## src/rtl/mac_tx_interface.sv

```systemverilog
// mac_tx_interface
// Drains packets (one header word followed by its data words) from the
// 512-entry TX buffer into the 64-bit 10G MAC Tx client interface. Each
// packet is streamed without gaps once the MAC acknowledges the start of the
// frame. The block hands back a committed read pointer so the 250 MHz host
// side can reclaim buffer space. Only packets the host has already committed
// are read, so the MAC never sees an underrun.
module mac_tx_interface #(
   parameter int MAX_FRAME_BYTES = 1518
) (
   input  logic        clk,
   input  logic        reset_n,
   output logic [63:0] tx_data,
   output logic [7:0]  tx_data_valid,
   output logic        tx_start,
   input  logic        tx_ack,
   output logic        tx_underrun,
   output logic [8:0]  rd_addr,
   input  logic [63:0] rd_data,
   input  logic [9:0]  commited_wr_address,
   output logic [9:0]  commited_rd_address,
   output logic [31:0] frames_sent_counter,
   output logic [31:0] bad_desc_counter
);

   localparam logic [2:0] ST_IDLE   = 3'd0;
   localparam logic [2:0] ST_HDR    = 3'd1;
   localparam logic [2:0] ST_START  = 3'd2;
   localparam logic [2:0] ST_DATA   = 3'd3;
   localparam logic [2:0] ST_COMMIT = 3'd4;

   // START is split into three phases because the buffer read has one cycle
   // of latency: LOAD captures word 1 into the output register, FIRST is the
   // first cycle tx_start is visible (word 2 is on rd_data), WAIT covers any
   // further cycles until the MAC acknowledges (word 2 held in nxt_word).
   localparam logic [1:0] PH_LOAD  = 2'd0;
   localparam logic [1:0] PH_FIRST = 2'd1;
   localparam logic [1:0] PH_WAIT  = 2'd2;

   logic [2:0]  state;
   logic [1:0]  phase;

   logic [9:0]  wr_reg0;
   logic [9:0]  wr_reg1;
   logic [9:0]  wr_sync;

   // rd_ptr is the extended read pointer driving the buffer address. It runs
   // ahead of the word on tx_data so that one word per cycle can be presented.
   logic [9:0]  rd_ptr;
   logic [9:0]  next_hdr;
   logic [7:0]  words_total;
   logic [7:0]  words_left;
   logic [7:0]  last_mask;
   logic [63:0] nxt_word;

   logic [31:0] hdr_len;
   logic        hdr_bad;
   logic [7:0]  hdr_words;
   logic [7:0]  hdr_mask;

   // Byte-valid mask of the final word of a frame from len mod 8.
   function automatic logic [7:0] tail_mask(input logic [2:0] rem);
      logic [15:0] ones;
      ones = (16'd1 << rem) - 16'd1;
      if (rem == 3'd0) begin
         return 8'hFF;
      end
      return ones[7:0];
   endfunction

   assign rd_addr     = rd_ptr[8:0];
   assign tx_underrun = 1'b0;

   // Decode the header word currently returned by the buffer. Only the low
   // 11 bits of len matter once the corrupt-length check has passed.
   always_comb begin
      hdr_len   = rd_data[63:32];
      hdr_bad   = hdr_len > 32'(MAX_FRAME_BYTES);
      hdr_words = 8'((hdr_len[10:0] + 11'd7) >> 3);
      hdr_mask  = tail_mask(hdr_len[2:0]);
   end

   // Two-stage capture of the host write pointer; the filtered copy only
   // follows when both stages agree, so a multi-bit change caught mid-flight
   // is never used.
   always_ff @(posedge clk or negedge reset_n) begin
      if (!reset_n) begin
         wr_reg0 <= '0;
         wr_reg1 <= '0;
         wr_sync <= '0;
      end else begin
         wr_reg0 <= commited_wr_address;
         wr_reg1 <= wr_reg0;
         if (wr_reg0 == wr_reg1) begin
            wr_sync <= wr_reg1;
         end
      end
   end

   // Frame sequencer: header fetch and decode, start handshake with the MAC,
   // gap-free data streaming and commit of the read pointer.
   always_ff @(posedge clk or negedge reset_n) begin
      if (!reset_n) begin
         state               <= ST_IDLE;
         phase               <= PH_LOAD;
         rd_ptr              <= '0;
         next_hdr            <= '0;
         words_total         <= '0;
         words_left          <= '0;
         last_mask           <= '0;
         nxt_word            <= '0;
         tx_data             <= '0;
         tx_data_valid       <= '0;
         tx_start            <= 1'b0;
         commited_rd_address <= '0;
         frames_sent_counter <= '0;
         bad_desc_counter    <= '0;
      end else begin
         case (state)
            ST_IDLE: begin
               tx_data       <= '0;
               tx_data_valid <= '0;
               tx_start      <= 1'b0;
               // rd_addr already points at the header; step ahead to word 1
               // so it is being read while the header is decoded.
               if (rd_ptr != wr_sync) begin
                  rd_ptr <= rd_ptr + 10'd1;
                  state  <= ST_HDR;
               end
            end

            ST_HDR: begin
               if (hdr_len == 32'd0) begin
                  // Empty packet: rd_ptr is already hdr + 1.
                  commited_rd_address <= rd_ptr;
                  state               <= ST_IDLE;
               end else if (hdr_bad) begin
                  // Nothing after a corrupt header can be trusted, so drop
                  // everything the host has committed so far.
                  rd_ptr              <= wr_sync;
                  commited_rd_address <= wr_sync;
                  bad_desc_counter    <= bad_desc_counter + 32'd1;
                  state               <= ST_IDLE;
               end else begin
                  rd_ptr      <= rd_ptr + 10'd1;
                  next_hdr    <= rd_ptr + {2'b00, hdr_words};
                  words_total <= hdr_words;
                  last_mask   <= hdr_mask;
                  phase       <= PH_LOAD;
                  state       <= ST_START;
               end
            end

            ST_START: begin
               case (phase)
                  PH_LOAD: begin
                     tx_data       <= rd_data;
                     tx_data_valid <= (words_total == 8'd1) ? last_mask : 8'hFF;
                     tx_start      <= 1'b1;
                     rd_ptr        <= rd_ptr + 10'd1;
                     phase         <= PH_FIRST;
                  end
                  default: begin
                     if (phase == PH_FIRST) begin
                        nxt_word <= rd_data;
                     end
                     if (tx_ack) begin
                        tx_start <= 1'b0;
                        if (words_total == 8'd1) begin
                           tx_data       <= '0;
                           tx_data_valid <= '0;
                           state         <= ST_COMMIT;
                        end else begin
                           tx_data       <= (phase == PH_FIRST) ? rd_data : nxt_word;
                           tx_data_valid <= (words_total == 8'd2) ? last_mask : 8'hFF;
                           words_left    <= words_total - 8'd2;
                           rd_ptr        <= rd_ptr + 10'd1;
                           state         <= ST_DATA;
                        end
                     end else begin
                        phase <= PH_WAIT;
                     end
                  end
               endcase
            end

            ST_DATA: begin
               if (words_left == 8'd0) begin
                  tx_data       <= '0;
                  tx_data_valid <= '0;
                  state         <= ST_COMMIT;
               end else begin
                  tx_data       <= rd_data;
                  tx_data_valid <= (words_left == 8'd1) ? last_mask : 8'hFF;
                  words_left    <= words_left - 8'd1;
                  rd_ptr        <= rd_ptr + 10'd1;
               end
            end

            ST_COMMIT: begin
               rd_ptr              <= next_hdr;
               commited_rd_address <= next_hdr;
               frames_sent_counter <= frames_sent_counter + 32'd1;
               state               <= ST_IDLE;
            end

            default: begin
               state <= ST_IDLE;
            end
         endcase
      end
   end

endmodule

```

## config.mk

```make
export PLATFORM = asap7
export DESIGN_NAME = mac_tx_interface
export DESIGN_NICKNAME = d
export VERILOG_FILES = /design/src/rtl/mac_tx_interface.sv
export SDC_FILE = /design/constraint.sdc
export NUM_CORES = 1
export LEC_CHECK = 0
export BUFFER_PORTS_ARGS = -buffer_cell BUFx2_ASAP7_75t_R
export CORE_MARGIN = 1.2
export CORE_UTILIZATION = 63
export CORNER = WC
export DETAILED_ROUTE_END_ITERATION = 10
export PLACE_DENSITY = 0.87
export SLEW_MARGIN = 25
export SYNTH_ARGS = -nofsm -noshare
export SYNTH_HDL_FRONTEND = slang
export SYNTH_SLANG_ARGS = --single-unit
```

## constraint.sdc

```tcl
# times in ps, capacitances in fF
create_clock -name clk -period 937 [get_ports clk]
set_input_delay 93.7 -clock clk [delete_from_list [all_inputs] [get_ports clk]]
set_output_delay 93.7 -clock clk [all_outputs]
set_load 2 [all_outputs]
```

==> flow_summary.json, run 1 <==
{
  "finalClockSkew_ps": 13.1,
  "drc": 0,
  "gp_congestion": 0.580,
  "async_reset_ff_share_pct": 100,
  "regToRegEndpoint": "bad_desc_counter[29]",
  "syn_area_sq_um": 220,
  "critPathKind": "reg2reg",
  "drt_iter0_drc": 483,
  "r2r_setup_slack_ps": 257,
  "min_delay_path_depth": 2,
  "syn_avg_cell_area_sq_um": 0.150,
  "power_frac_comb_pct": 47.9,
  "dr.pass1.iters": 5,
  "p_leak_uw": 2.69,
  "grt_pass1_wl_um": 7550,
  "synth-seq-cells": 290,
  "cts.path.max_buffers": 3,
  "hp-class": "in2reg",
  "setup.worst_path.start_class": "register",
  "synth_commonest_cells": "DFFASRHQNx1, INVx1, AO21x1, OA21x2, BUFx2",
  "drive_gt1_share_pct": 34.5,
  "yosys.cell_count.top_type": "DFFASRHQNx1",
  "p_sw_share_pct": 35.9,
  "cp_max_fo": 5,
  "synth_top_area_share_pct": 49.9,
  "grt_overflow": 0,
  "synthCells": 1465,
  "ys_seq_area_share_pct": 49.9,
  "diodes": 0,
  "p_switching_uw": 481,
  "worstHoldEndpoint": "nxt_word[41]",
  "ios": 234,
  "nNetsFinal": 2120,
  "relSlewSlack_pct": 22.5,
  "finalSetupViolations": 0,
  "die_w_um": 21.1,
  "rows": 68,
  "worst_skew_pair.late_latency_ps": 138,
  "finalSetupTns_ps": 0,
  "status": "finished clean",
  "timing.rr.start": "bad_desc_counter[0]",
  "fin_hold_ws_ps": 5.93,
  "die_h_um": 21.1,
  "cts_max_level": 2,
  "grt_start_max_net_pins": 85,
  "rsz0062_at_grt": "false",
  "clkPwrFrac_pct": 18.1,
  "max_freq_ghz": 1.47,
  "clk_pin_slew_worst_paths_ps": 22,
  "first_global_vias": 14800,
  "hold_viol": 0,
  "min_from": "rd_data[41]",
  "fin_cells": 2204,
  "cp_data_required_time_ps": 1037,
  "port_buffers": 232,
  "crit_path_end_kind": "register",
  "netlist_top_cells_area": "DFFASRHQNx1, XNOR2x2, INVx1",
  "syn_to_final_growth_pct": 21.0,
  "cts.repair.resized": 0,
  "start_util_pct": 64.5,
  "dp_cells": 2054,
  "cts_buffers": 37,
  "tritoncts": "done",
  "place_hpwl_um": 3340,
  "vias_per_cell": 7.33,
  "final_util_pct": 78.0,
  "reg2reg_depth": 7,
  "die_area_sq_um": 445,
  "ys_warn_count": 1,
  "drt-total-wl_um": 4750,
  "synth.distinct_cells": 42,
  "internal_power_uw": 858,
  "antenna_violating_nets_post_route": 0,
  "drv_slew": 0,
  "ir_worst_vdd_mv": 2.09,
  "min_period_over_period_pct": 72.5,
  "grt_usage_pct": 12.5,
  "cts_root_buf": "BUFx4",
  "power.share.sequential_pct": 34.0,
  "clock_sinks": 290,
  "worst_pin_slew_ps": 248,
  "wl_per_cell_um": 2.16,
  "synth_ff_type": "DFFASRHQNx1",
  "synth_area_leader_cell": "DFFASRHQNx1",
  "core_sq_um": 342,
  "via_count": 16100,
  "period_needed_ps": 680,
  "critPathArrivalTime_ps": 780,
  "power.density_mw_per_mm2": 5030,
  "maxCapViolCount": 0
}
==> how the worst max path moves through the flow <==
stage,startpoint,end,slack [ps],cells after the start
5_1_grt,frames_sent_counter[7],frames_sent_counter[31],241,8
3_3_place_gp,state[2],tx_data[34],239,8
6_report,bad_desc_counter[0],bad_desc_counter[29],257,7
2_1_floorplan,frames_sent_counter[6],frames_sent_counter[31],284,8
4_1_cts,frames_sent_counter[7],frames_sent_counter[31],260,8
3_5_place_dp,rd_data[62],last_mask[1],239,9
==> repair_timing <==
item	in CTS	in global routing
setup buffers	0	0
hold endpoints to repair	140	3
hold buffers	78	3
==> logic make-up (layout without fill, tap and decap cells) <==
| family | after synthesis | count (layout) | share of synthesized area, % |
|---|---|---|---|
| AOI/OAI and AO/OA | 385 | 385 | 20.4 |
| buffers and inverters | 354 | 668 | 8.29 |
| and+or+nand+nor | 327 | 327 | 13.6 |
| DFF | 290 | 290 | 49.9 |
| xor gates and xnor gates | 102 | 102 | 7.43 |
| adders and majority gates | 5 | 5 | 0.331 |
| other | 2 | 291 | 0.0397 |
==> cell usage in the layout (no fill, tap or decap), types with 3 or more instances in the layout <==
| master | Yosys | layout |
|---|---|---|
| AND2x2 | 32 | 32 |
| AND3x1 | 42 | 42 |
| AND4x1 | 12 | 12 |
| AND5x1 | 3 | 3 |
| AO21x1 | 101 | 101 |
| AO221x1 | 70 | 70 |
| AOI211x1 | 3 | 3 |
| AOI21x1 | 33 | 33 |
| BUFx10 | 0 | 6 |
| BUFx2 | 93 | 335 |
| BUFx3 | 0 | 5 |
| BUFx4 | 0 | 5 |
| BUFx6f | 0 | 7 |
| BUFx8 | 0 | 41 |
| DFFASRHQNx1 | 290 | 290 |
| INVx1 | 259 | 259 |
| MAJx2 | 4 | 4 |
| NAND2x1 | 31 | 31 |
| NOR2x1 | 82 | 82 |
| OA211x2 | 14 | 14 |
| OA21x2 | 99 | 99 |
| OA222x2 | 10 | 10 |
| OA22x2 | 9 | 9 |
| OA31x2 | 4 | 4 |
| OAI21x1 | 13 | 13 |
| OAI22x1 | 21 | 21 |
| OR2x2 | 27 | 27 |
| OR3x1 | 52 | 52 |
| OR4x1 | 24 | 24 |
| OR5x1 | 18 | 18 |
| TIEHIx1 | 1 | 290 |
| XNOR2x2 | 89 | 89 |
| XOR2x2 | 11 | 11 |
==> stage by stage <==
| step | instance area (sq um) | power [uW] | setup WS [ps] |
|---|---|---|---|
| finish | 267 | 1340 | 257 |
| detailed placement | 250 | 1090 | 239 |
| CTS | 265 | 1330 | 260 |
| floorplan | 233 | 960 | 284 |
| global route | 267 | 1390 | 241 |
| global placement | 249 | 1060 | 239 |
==> area by class of cell <==
type | instances | area (sq um)
Tap cell | 136 | 3.97
Timing Repair Buffer | 343 | 27.1
Clock inverter | 1 | 0.0729
Tie cell | 291 | 12.7
Clock buffer | 64 | 9.29
Sequential cell | 290 | 110
Multi-Input combinational cell | 819 | 92.1
Inverter | 260 | 11.4
Fill cell | 1568 | 75.4
==> flip-flops by register name (all words and copies together) (netlist names) <==
name / cells
nxt_word: 64
tx_data: 64
bad_desc_counter: 32
frames_sent_counter: 32
commited_rd_address: 10
next_hdr: 10
rd_ptr: 10
wr_reg0: 10
wr_reg1: 10
wr_sync: 10
last_mask: 8
tx_data_valid: 8
words_left: 8
words_total: 8
state: 3
phase: 2
tx_start: 1
==> routing by layer <==
layer / GRT usage [%] / wire length [um] / vias to the layer above
M1: - / - / 5779
M2: 28.6 / 1500 / 8722
M3: 26.5 / 2440 / 1415
M4: 3.15 / 640 / 229
M5: 2.85 / 176 / 2
M6: 0 / 0 / 0
M7: 0 / 0 / -
==> worst max-delay path, stage by stage, from the launching register on <==
cell and delay [ps]:
DFFASRHQNx1 116, OR5x1 92, OR4x1 72, OR4x1 67, OR5x1 91, OR4x1 77, OR5x1 80, XNOR2x2 47
==> power by group through the flow <==
stage / Sequential, uW / Combinational, uW / Clock [uW]
after floorplan: 438 / 522 / 0
after global placement: 457 / 601 / 0
after global routing: 461 / 671 / 255
after detailed placement: 460 / 627 / 0
final: 456 / 643 / 243
after CTS: 455 / 635 / 244
(Power assumes the default switching activity.)
==> run 2, diff against run 1 <==
--- a/config.mk
+++ b/config.mk
@@ -5,12 +5,13 @@
 export SDC_FILE = /design/constraint.sdc
 export NUM_CORES = 1
 export LEC_CHECK = 0
+export ABC_AREA = 1
 export BUFFER_PORTS_ARGS = -buffer_cell BUFx2_ASAP7_75t_R
 export CORE_MARGIN = 1.2
-export CORE_UTILIZATION = 63
+export CORE_UTILIZATION = 60
 export CORNER = WC
 export DETAILED_ROUTE_END_ITERATION = 10
-export PLACE_DENSITY = 0.87
+export PLACE_DENSITY = 0.83
 export SLEW_MARGIN = 25
 export SYNTH_ARGS = -nofsm -noshare
 export SYNTH_HDL_FRONTEND = slang
==> constraint.sdc (replaced) <==
# times in ps, capacitances in fF
create_clock -name clk -period 700 [get_ports clk]
set_input_delay 70 -clock clk [delete_from_list [all_inputs] [get_ports clk]]
set_output_delay 70 -clock clk [all_outputs]
set_load 2 [all_outputs]
==> flow_summary.json, run 2 <==
{
  "drc": 0,
  "die_w_um": 23.0,
  "yosys.cell_count.top_type": "DFFASRHQNx1",
  "vias_per_cell": 7.23,
  "first_global_vias": 18100,
  "critPathKind": "reg2reg",
  "worst_skew_pair.late_latency_ps": 146,
  "clk_pin_slew_worst_paths_ps": 23,
  "dr_wl_m4_um": 718,
  "grt_usage_pct": 13.1,
  "syn_avg_cell_area_sq_um": 0.138,
  "setup.worst_path.start_class": "register",
  "syn_to_final_growth_pct": 19.7,
  "cp_data_required_time_ps": 807,
  "wl_per_cell_um": 2.19,
  "synth-seq-cells": 290,
  "grt_start_max_net_pins": 79,
  "crit_path_end_kind": "register",
  "finalClockSkew_ps": 11.0,
  "drt_iter0_drc": 493,
  "cts_buffers": 38,
  "async_reset_ff_share_pct": 100,
  "crit_cells": 9,
  "worst_pin_slew_ps": 214,
  "synth_ff_type": "DFFASRHQNx1",
  "grt_pass1_wl_um": 9220,
  "drive_gt1_share_pct": 30.6,
  "final_util_pct": 73.4,
  "relSlewSlack_pct": 33.0,
  "netlist_top_cells_area": "DFFASRHQNx1, AO21x1, NOR2x1",
  "setup_slack_ps": 64.8,
  "regToRegEndpoint": "tx_data[21]",
  "hp-class": "in2reg",
  "finalSetupTns_ps": 0,
  "dr.pass1.iters": 4,
  "synth_top_area_share_pct": 43.0,
  "core_sq_um": 417,
  "p_leak_uw": 3.08,
  "final_cell_mix": "BUFx2, DFFASRHQNx1, TIEHIx1, INVx1, AO21x1",
  "gp_congestion": 0.578,
  "die_area_sq_um": 531,
  "max_freq_ghz": 1.57,
  "maxCapViolCount": 0,
  "place_area_sq_um": 284,
  "fill_cells": 2002,
  "place_hpwl_um": 4030,
  "r2r_setup_slack_ps": 65,
  "syn_area_sq_um": 256,
  "cpLargestDelayFamily": "buffers and inverters",
  "clock_sinks": 290,
  "diodes": 0,
  "period_needed_ps": 635,
  "wirelength_m2_um": 1890,
  "antenna_violating_nets_post_route": 0,
  "drt-total-wl_um": 5870,
  "crit_buf_inv": 4,
  "tritoncts": "done",
  "power.density_mw_per_mm2": 7080,
  "ys_seq_area_share_pct": 43.0,
  "synthCells": 1847,
  "pre_cts_ws_ps": 59.5,
  "rsz0062_at_grt": "false",
  "via_count": 19400,
  "critPathArrivalTime_ps": 742,
  "grt_overflow": 0,
  "crit_chain": "INVx2, OR3x1, NOR2x1, AND2x2, INVx1, AND2x4, INVx4, BUFx6f, AOI22x1",
  "die_h_um": 23.0,
  "ys_warn_count": 1,
  "cts_root_buf": "BUFx4",
  "ir_worst_vdd_mv": 4.21,
  "dp_cells": 2443,
  "min_period_over_period_pct": 90.7,
  "synth.distinct_cells": 46,
  "m3_length_um": 3070,
  "timing.rr.start": "state[2]",
  "nNetsFinal": 2584,
  "fin_cells": 2677,
  "layout_commonest_cell": "BUFx2",
  "start_util_pct": 61.4,
  "finalSetupViolations": 0,
  "port_buffers": 232,
  "reg_top3": "nxt_word (64), tx_data (64)",
  "cts.path.max_buffers": 3,
  "drv_slew": 0,
  "cp_max_fo": 34,
  "reg2reg_depth": 9,
  "cts_max_level": 2,
  "rows": 75,
  "ios": 234,
  "max_stage_delay_ps": 121,
  "cp-startpoint": "state[2]",
  "cp_slowest_cell": "DFFASRHQNx1",
  "hold_viol": 0,
  "synth_commonest_cells": "DFFASRHQNx1, INVx1, AO21x1, NOR2x1, NAND2x1",
  "final_cell_area_sq_um": 306,
  "cp-endpoint": "tx_data[21]",
  "status": "finished clean",
  "synth_area_leader_cell": "DFFASRHQNx1"
}
[run 2: how the worst min path moves through the flow]
stage / from / to / slack (ps) / depth (start not counted)
after floorplan: reset_n / bad_desc_counter[0] / 42 / 0
after global placement: commited_wr_address[6] / wr_reg0[6] / 77 / 1
after detailed placement: commited_wr_address[3] / wr_reg0[3] / 77 / 1
after CTS: rd_data[42] / tx_data[42] / 0.9 / 3
after global routing: rd_data[21] / nxt_word[21] / 0.2 / 5
final: rd_data[16] / nxt_word[16] / 12 / 5
[run 2: where the power goes]
| group | switching (uW) | total [uW] | internal (uW) |
|---|---|---|---|
| registers | 85.4 | 610 | 524 |
| logic | 692 | 1240 | 550 |
| clock network | 135 | 312 | 177 |
| total | 913 | 2170 | 1250 |
[run 2: layout make-up]
type	instances	area, sq um	share of cell area, %
flip-flops and latches	290	110	35.9
well taps	150	4.37	1.43
tie cells	291	12.7	4.16
clock buffers	59	8.56	2.80
multi-input cells	1180	125	40.7
clock inverters	2	0.146	0.0476
inverters	265	11.9	3.90
repair buffers	440	33.7	11.0
[run 2: worst reg2reg max path: stages, from the launching register on]
cell	delay [ps]
DFFASRHQNx1	121
INVx2	49
OR3x1	71
NOR2x1	35
AND2x2	39
INVx1	23
AND2x4	62
INVx4	77
BUFx6f	83
AOI22x1	39
[run 2: stage by stage]
| step | hold WS, ps | power (uW) |
|---|---|---|
| after CTS | 0.868 | 2150 |
| after global placement | 76.8 | 1800 |
| after floorplan | 41.8 | 1640 |
| after detailed placement | 76.9 | 1830 |
| after global routing | 0.152 | 2250 |
| final | 12.0 | 2170 |
[run 2: logic make-up after synthesis]
logic type / count (synthesis) / synth area share, %
adder cells (fa/ha/maj): 1 / 0.0798
other: 2 / 0.0342
AND/OR/NAND/NOR: 502 / 18.7
buffers and inverters: 375 / 8.21
flip-flops: 290 / 43.0
AO/OA/AOI/OAI: 602 / 25.3
XOR/XNOR: 75 / 4.71
[run 2: per-layer routing]
layer  up-vias  GRT usage, %  part of all wire, %
M1        7083             -                    -
M2       10600          29.1                   32
M3        1450          28.2                   52
M4         207          3.58                   12
M5           0          3.05                  3.4
M6           0             0                    0
M7           -             0                    0
[run 2: repair_timing]
| action | CTS | global route |
|---|---|---|
| endpoints found under the setup margin | 0 | 0 |
| hold endpoints to repair | 202 | 22 |
| setup buffers | 0 | 0 |
| hold buffers | 155 | 14 |
==> run 3, diff against run 2 <==
--- a/config.mk
+++ b/config.mk
@@ -12,6 +12,7 @@
 export CORNER = WC
 export DETAILED_ROUTE_END_ITERATION = 10
 export PLACE_DENSITY = 0.83
+export RECOVER_POWER = 25
 export SLEW_MARGIN = 25
 export SYNTH_ARGS = -nofsm -noshare
 export SYNTH_HDL_FRONTEND = slang
==> flow_summary.json, run 3 (synthesis results as in run 2) <==
{
  "final_cell_mix": "BUFx2, DFFASRHQNx1, TIEHIx1, INVx1, AO21x1",
  "regArea_sq_um": 110,
  "worst_skew_pair.late_latency_ps": 146,
  "drv_slew": 262,
  "die_h_um": 23.0,
  "min_period_over_period_pct": 90.8,
  "finalClockSkew_ps": 11.1,
  "grt_pass1_wl_um": 9220,
  "max_freq_ghz": 1.57,
  "finalSetupTns_ps": 0,
  "violations": "slew limit",
  "wl_per_cell_um": 2.19,
  "nNetsFinal": 2584,
  "crit_path_end_kind": "register",
  "multi_input_area_sq_um": 125,
  "min_delay_path_depth": 5,
  "dr.pass1.iters": 4,
  "drc": 0,
  "first_global_vias": 18100,
  "grt_start_max_net_pins": 79,
  "cp-startpoint": "state[2]",
  "rows": 75,
  "reg2reg_depth": 9,
  "regToRegEndpoint": "tx_data[21]",
  "relSlewSlack_pct": -76.2,
  "cts_max_level": 2,
  "cts_root_buf": "BUFx4",
  "gp_congestion": 0.578,
  "tritoncts": "done",
  "ios": 234,
  "timing.rr.start": "state[2]",
  "ir_worst_vdd_mv": 4.22,
  "power.density_mw_per_mm2": 7090,
  "layout_commonest_cell": "BUFx2",
  "worst_pin_slew_ps": 564,
  "setup.worst_path.start_class": "register",
  "diodes": 0,
  "finalSetupViolations": 0,
  "grt_usage_pct": 13.1,
  "cts_buffers": 38,
  "status": "finished, violations left",
  "hp-class": "in2reg",
  "cts.path.max_buffers": 3,
  "p_leak_uw": 3.07,
  "drive_gt1_share_pct": 30.6,
  "final_util_pct": 73.4,
  "place_hpwl_um": 4030,
  "clock_sinks": 290,
  "core_sq_um": 417,
  "min_from": "rd_data[18]",
  "r2r_setup_slack_ps": 64,
  "reg_top3": "nxt_word (64), tx_data (64)",
  "ctsHoldBuffers": 155,
  "grt_overflow": 0,
  "cp_max_fo": 34,
  "die_area_sq_um": 531,
  "rsz0062_at_grt": "false",
  "clk_pin_slew_worst_paths_ps": 23,
  "power_uw": 2170,
  "cts_setup_buffers": 0,
  "worstHoldEndpoint": "nxt_word[18]",
  "fill_cells": 2011,
  "hold_viol": 0,
  "maxCapViolCount": 0,
  "port_buffers": 232,
  "antenna_violating_nets_post_route": 0,
  "critPathKind": "reg2reg",
  "cp_data_required_time_ps": 807,
  "period_needed_ps": 636,
  "critPathArrivalTime_ps": 742,
  "syn_to_final_growth_pct": 19.5,
  "vias_per_cell": 7.22,
  "via_count": 19300,
  "start_util_pct": 61.4,
  "drt_iter0_drc": 424,
  "drt-total-wl_um": 5860,
  "die_w_um": 23.0
}
-- run 3: changes by cell type in the layout (fill, tap and decap cells not counted) --
| cell | before | now |
|---|---|---|
| BUFx2 | 432 | 437 |
| BUFx5 | 6 | 4 |
| BUFx8 | 41 | 39 |
| BUFx6f | 8 | 7 |
-- run 3: area by class of cell --
| type | instances | share of cell area (%) |
|---|---|---|
| sequential | 290 | 36.0 |
| tie | 291 | 4.16 |
| inverter | 265 | 3.90 |
| clock buffer | 59 | 2.80 |
| clock inverter | 2 | 0.0477 |
| multi-input combinational | 1180 | 40.8 |
| timing repair buffer | 440 | 10.9 |
| tap | 150 | 1.43 |
-- run 3: how the worst max path moves through the flow --
stage | endpoint | slack (ps) | cells past startpoint
5_1_grt | tx_data[21] | 40 | 9
4_1_cts | tx_data[9] | 74 | 9
6_report | tx_data[21] | 64 | 9
2_1_floorplan | next_hdr[6] | 145 | 13
3_5_place_dp | rd_ptr[1] | 60 | 10
3_3_place_gp | rd_ptr[1] | 74 | 10
-- run 3: metal layers --
layer / track usage [%] / wire length, um / vias to the layer above
M7: 0 / 0 / -
M6: 0 / 0 / 0
M5: 3.05 / 203 / 0
M4: 3.58 / 706 / 212
M3: 28.2 / 3060 / 1433
M2: 29.1 / 1900 / 10600
M1: - / - / 7083
-- run 3: through the flow --
step,cell area (sq um),instances,worst slack (ps),hold slack [ps]
6_report,306,2677,64.5,12.0
3_3_place_gp,284,2441,73.9,76.8
5_1_grt,306,2677,40.2,0.152
2_1_floorplan,268,2136,145,41.8
3_5_place_dp,284,2443,59.5,76.9
4_1_cts,304,2659,73.8,0.868
-- run 3: critical path, stage by stage (launching register included) --
cell,delay [ps]
DFFASRHQNx1,121
INVx2,48
OR3x1,71
NOR2x1,35
AND2x2,39
INVx1,23
AND2x4,63
INVx4,75
BUFx6f,69
AOI22x1,32
-- run 3: where the power goes --
part | switching [uW] | leakage, uW | internal (uW) | total (uW)
logic | 692 | 2.25 | 550 | 1240
registers | 85.5 | 0.662 | 524 | 611
clock network | 135 | 0.157 | 177 | 312
total | 913 | 3.07 | 1250 | 2170
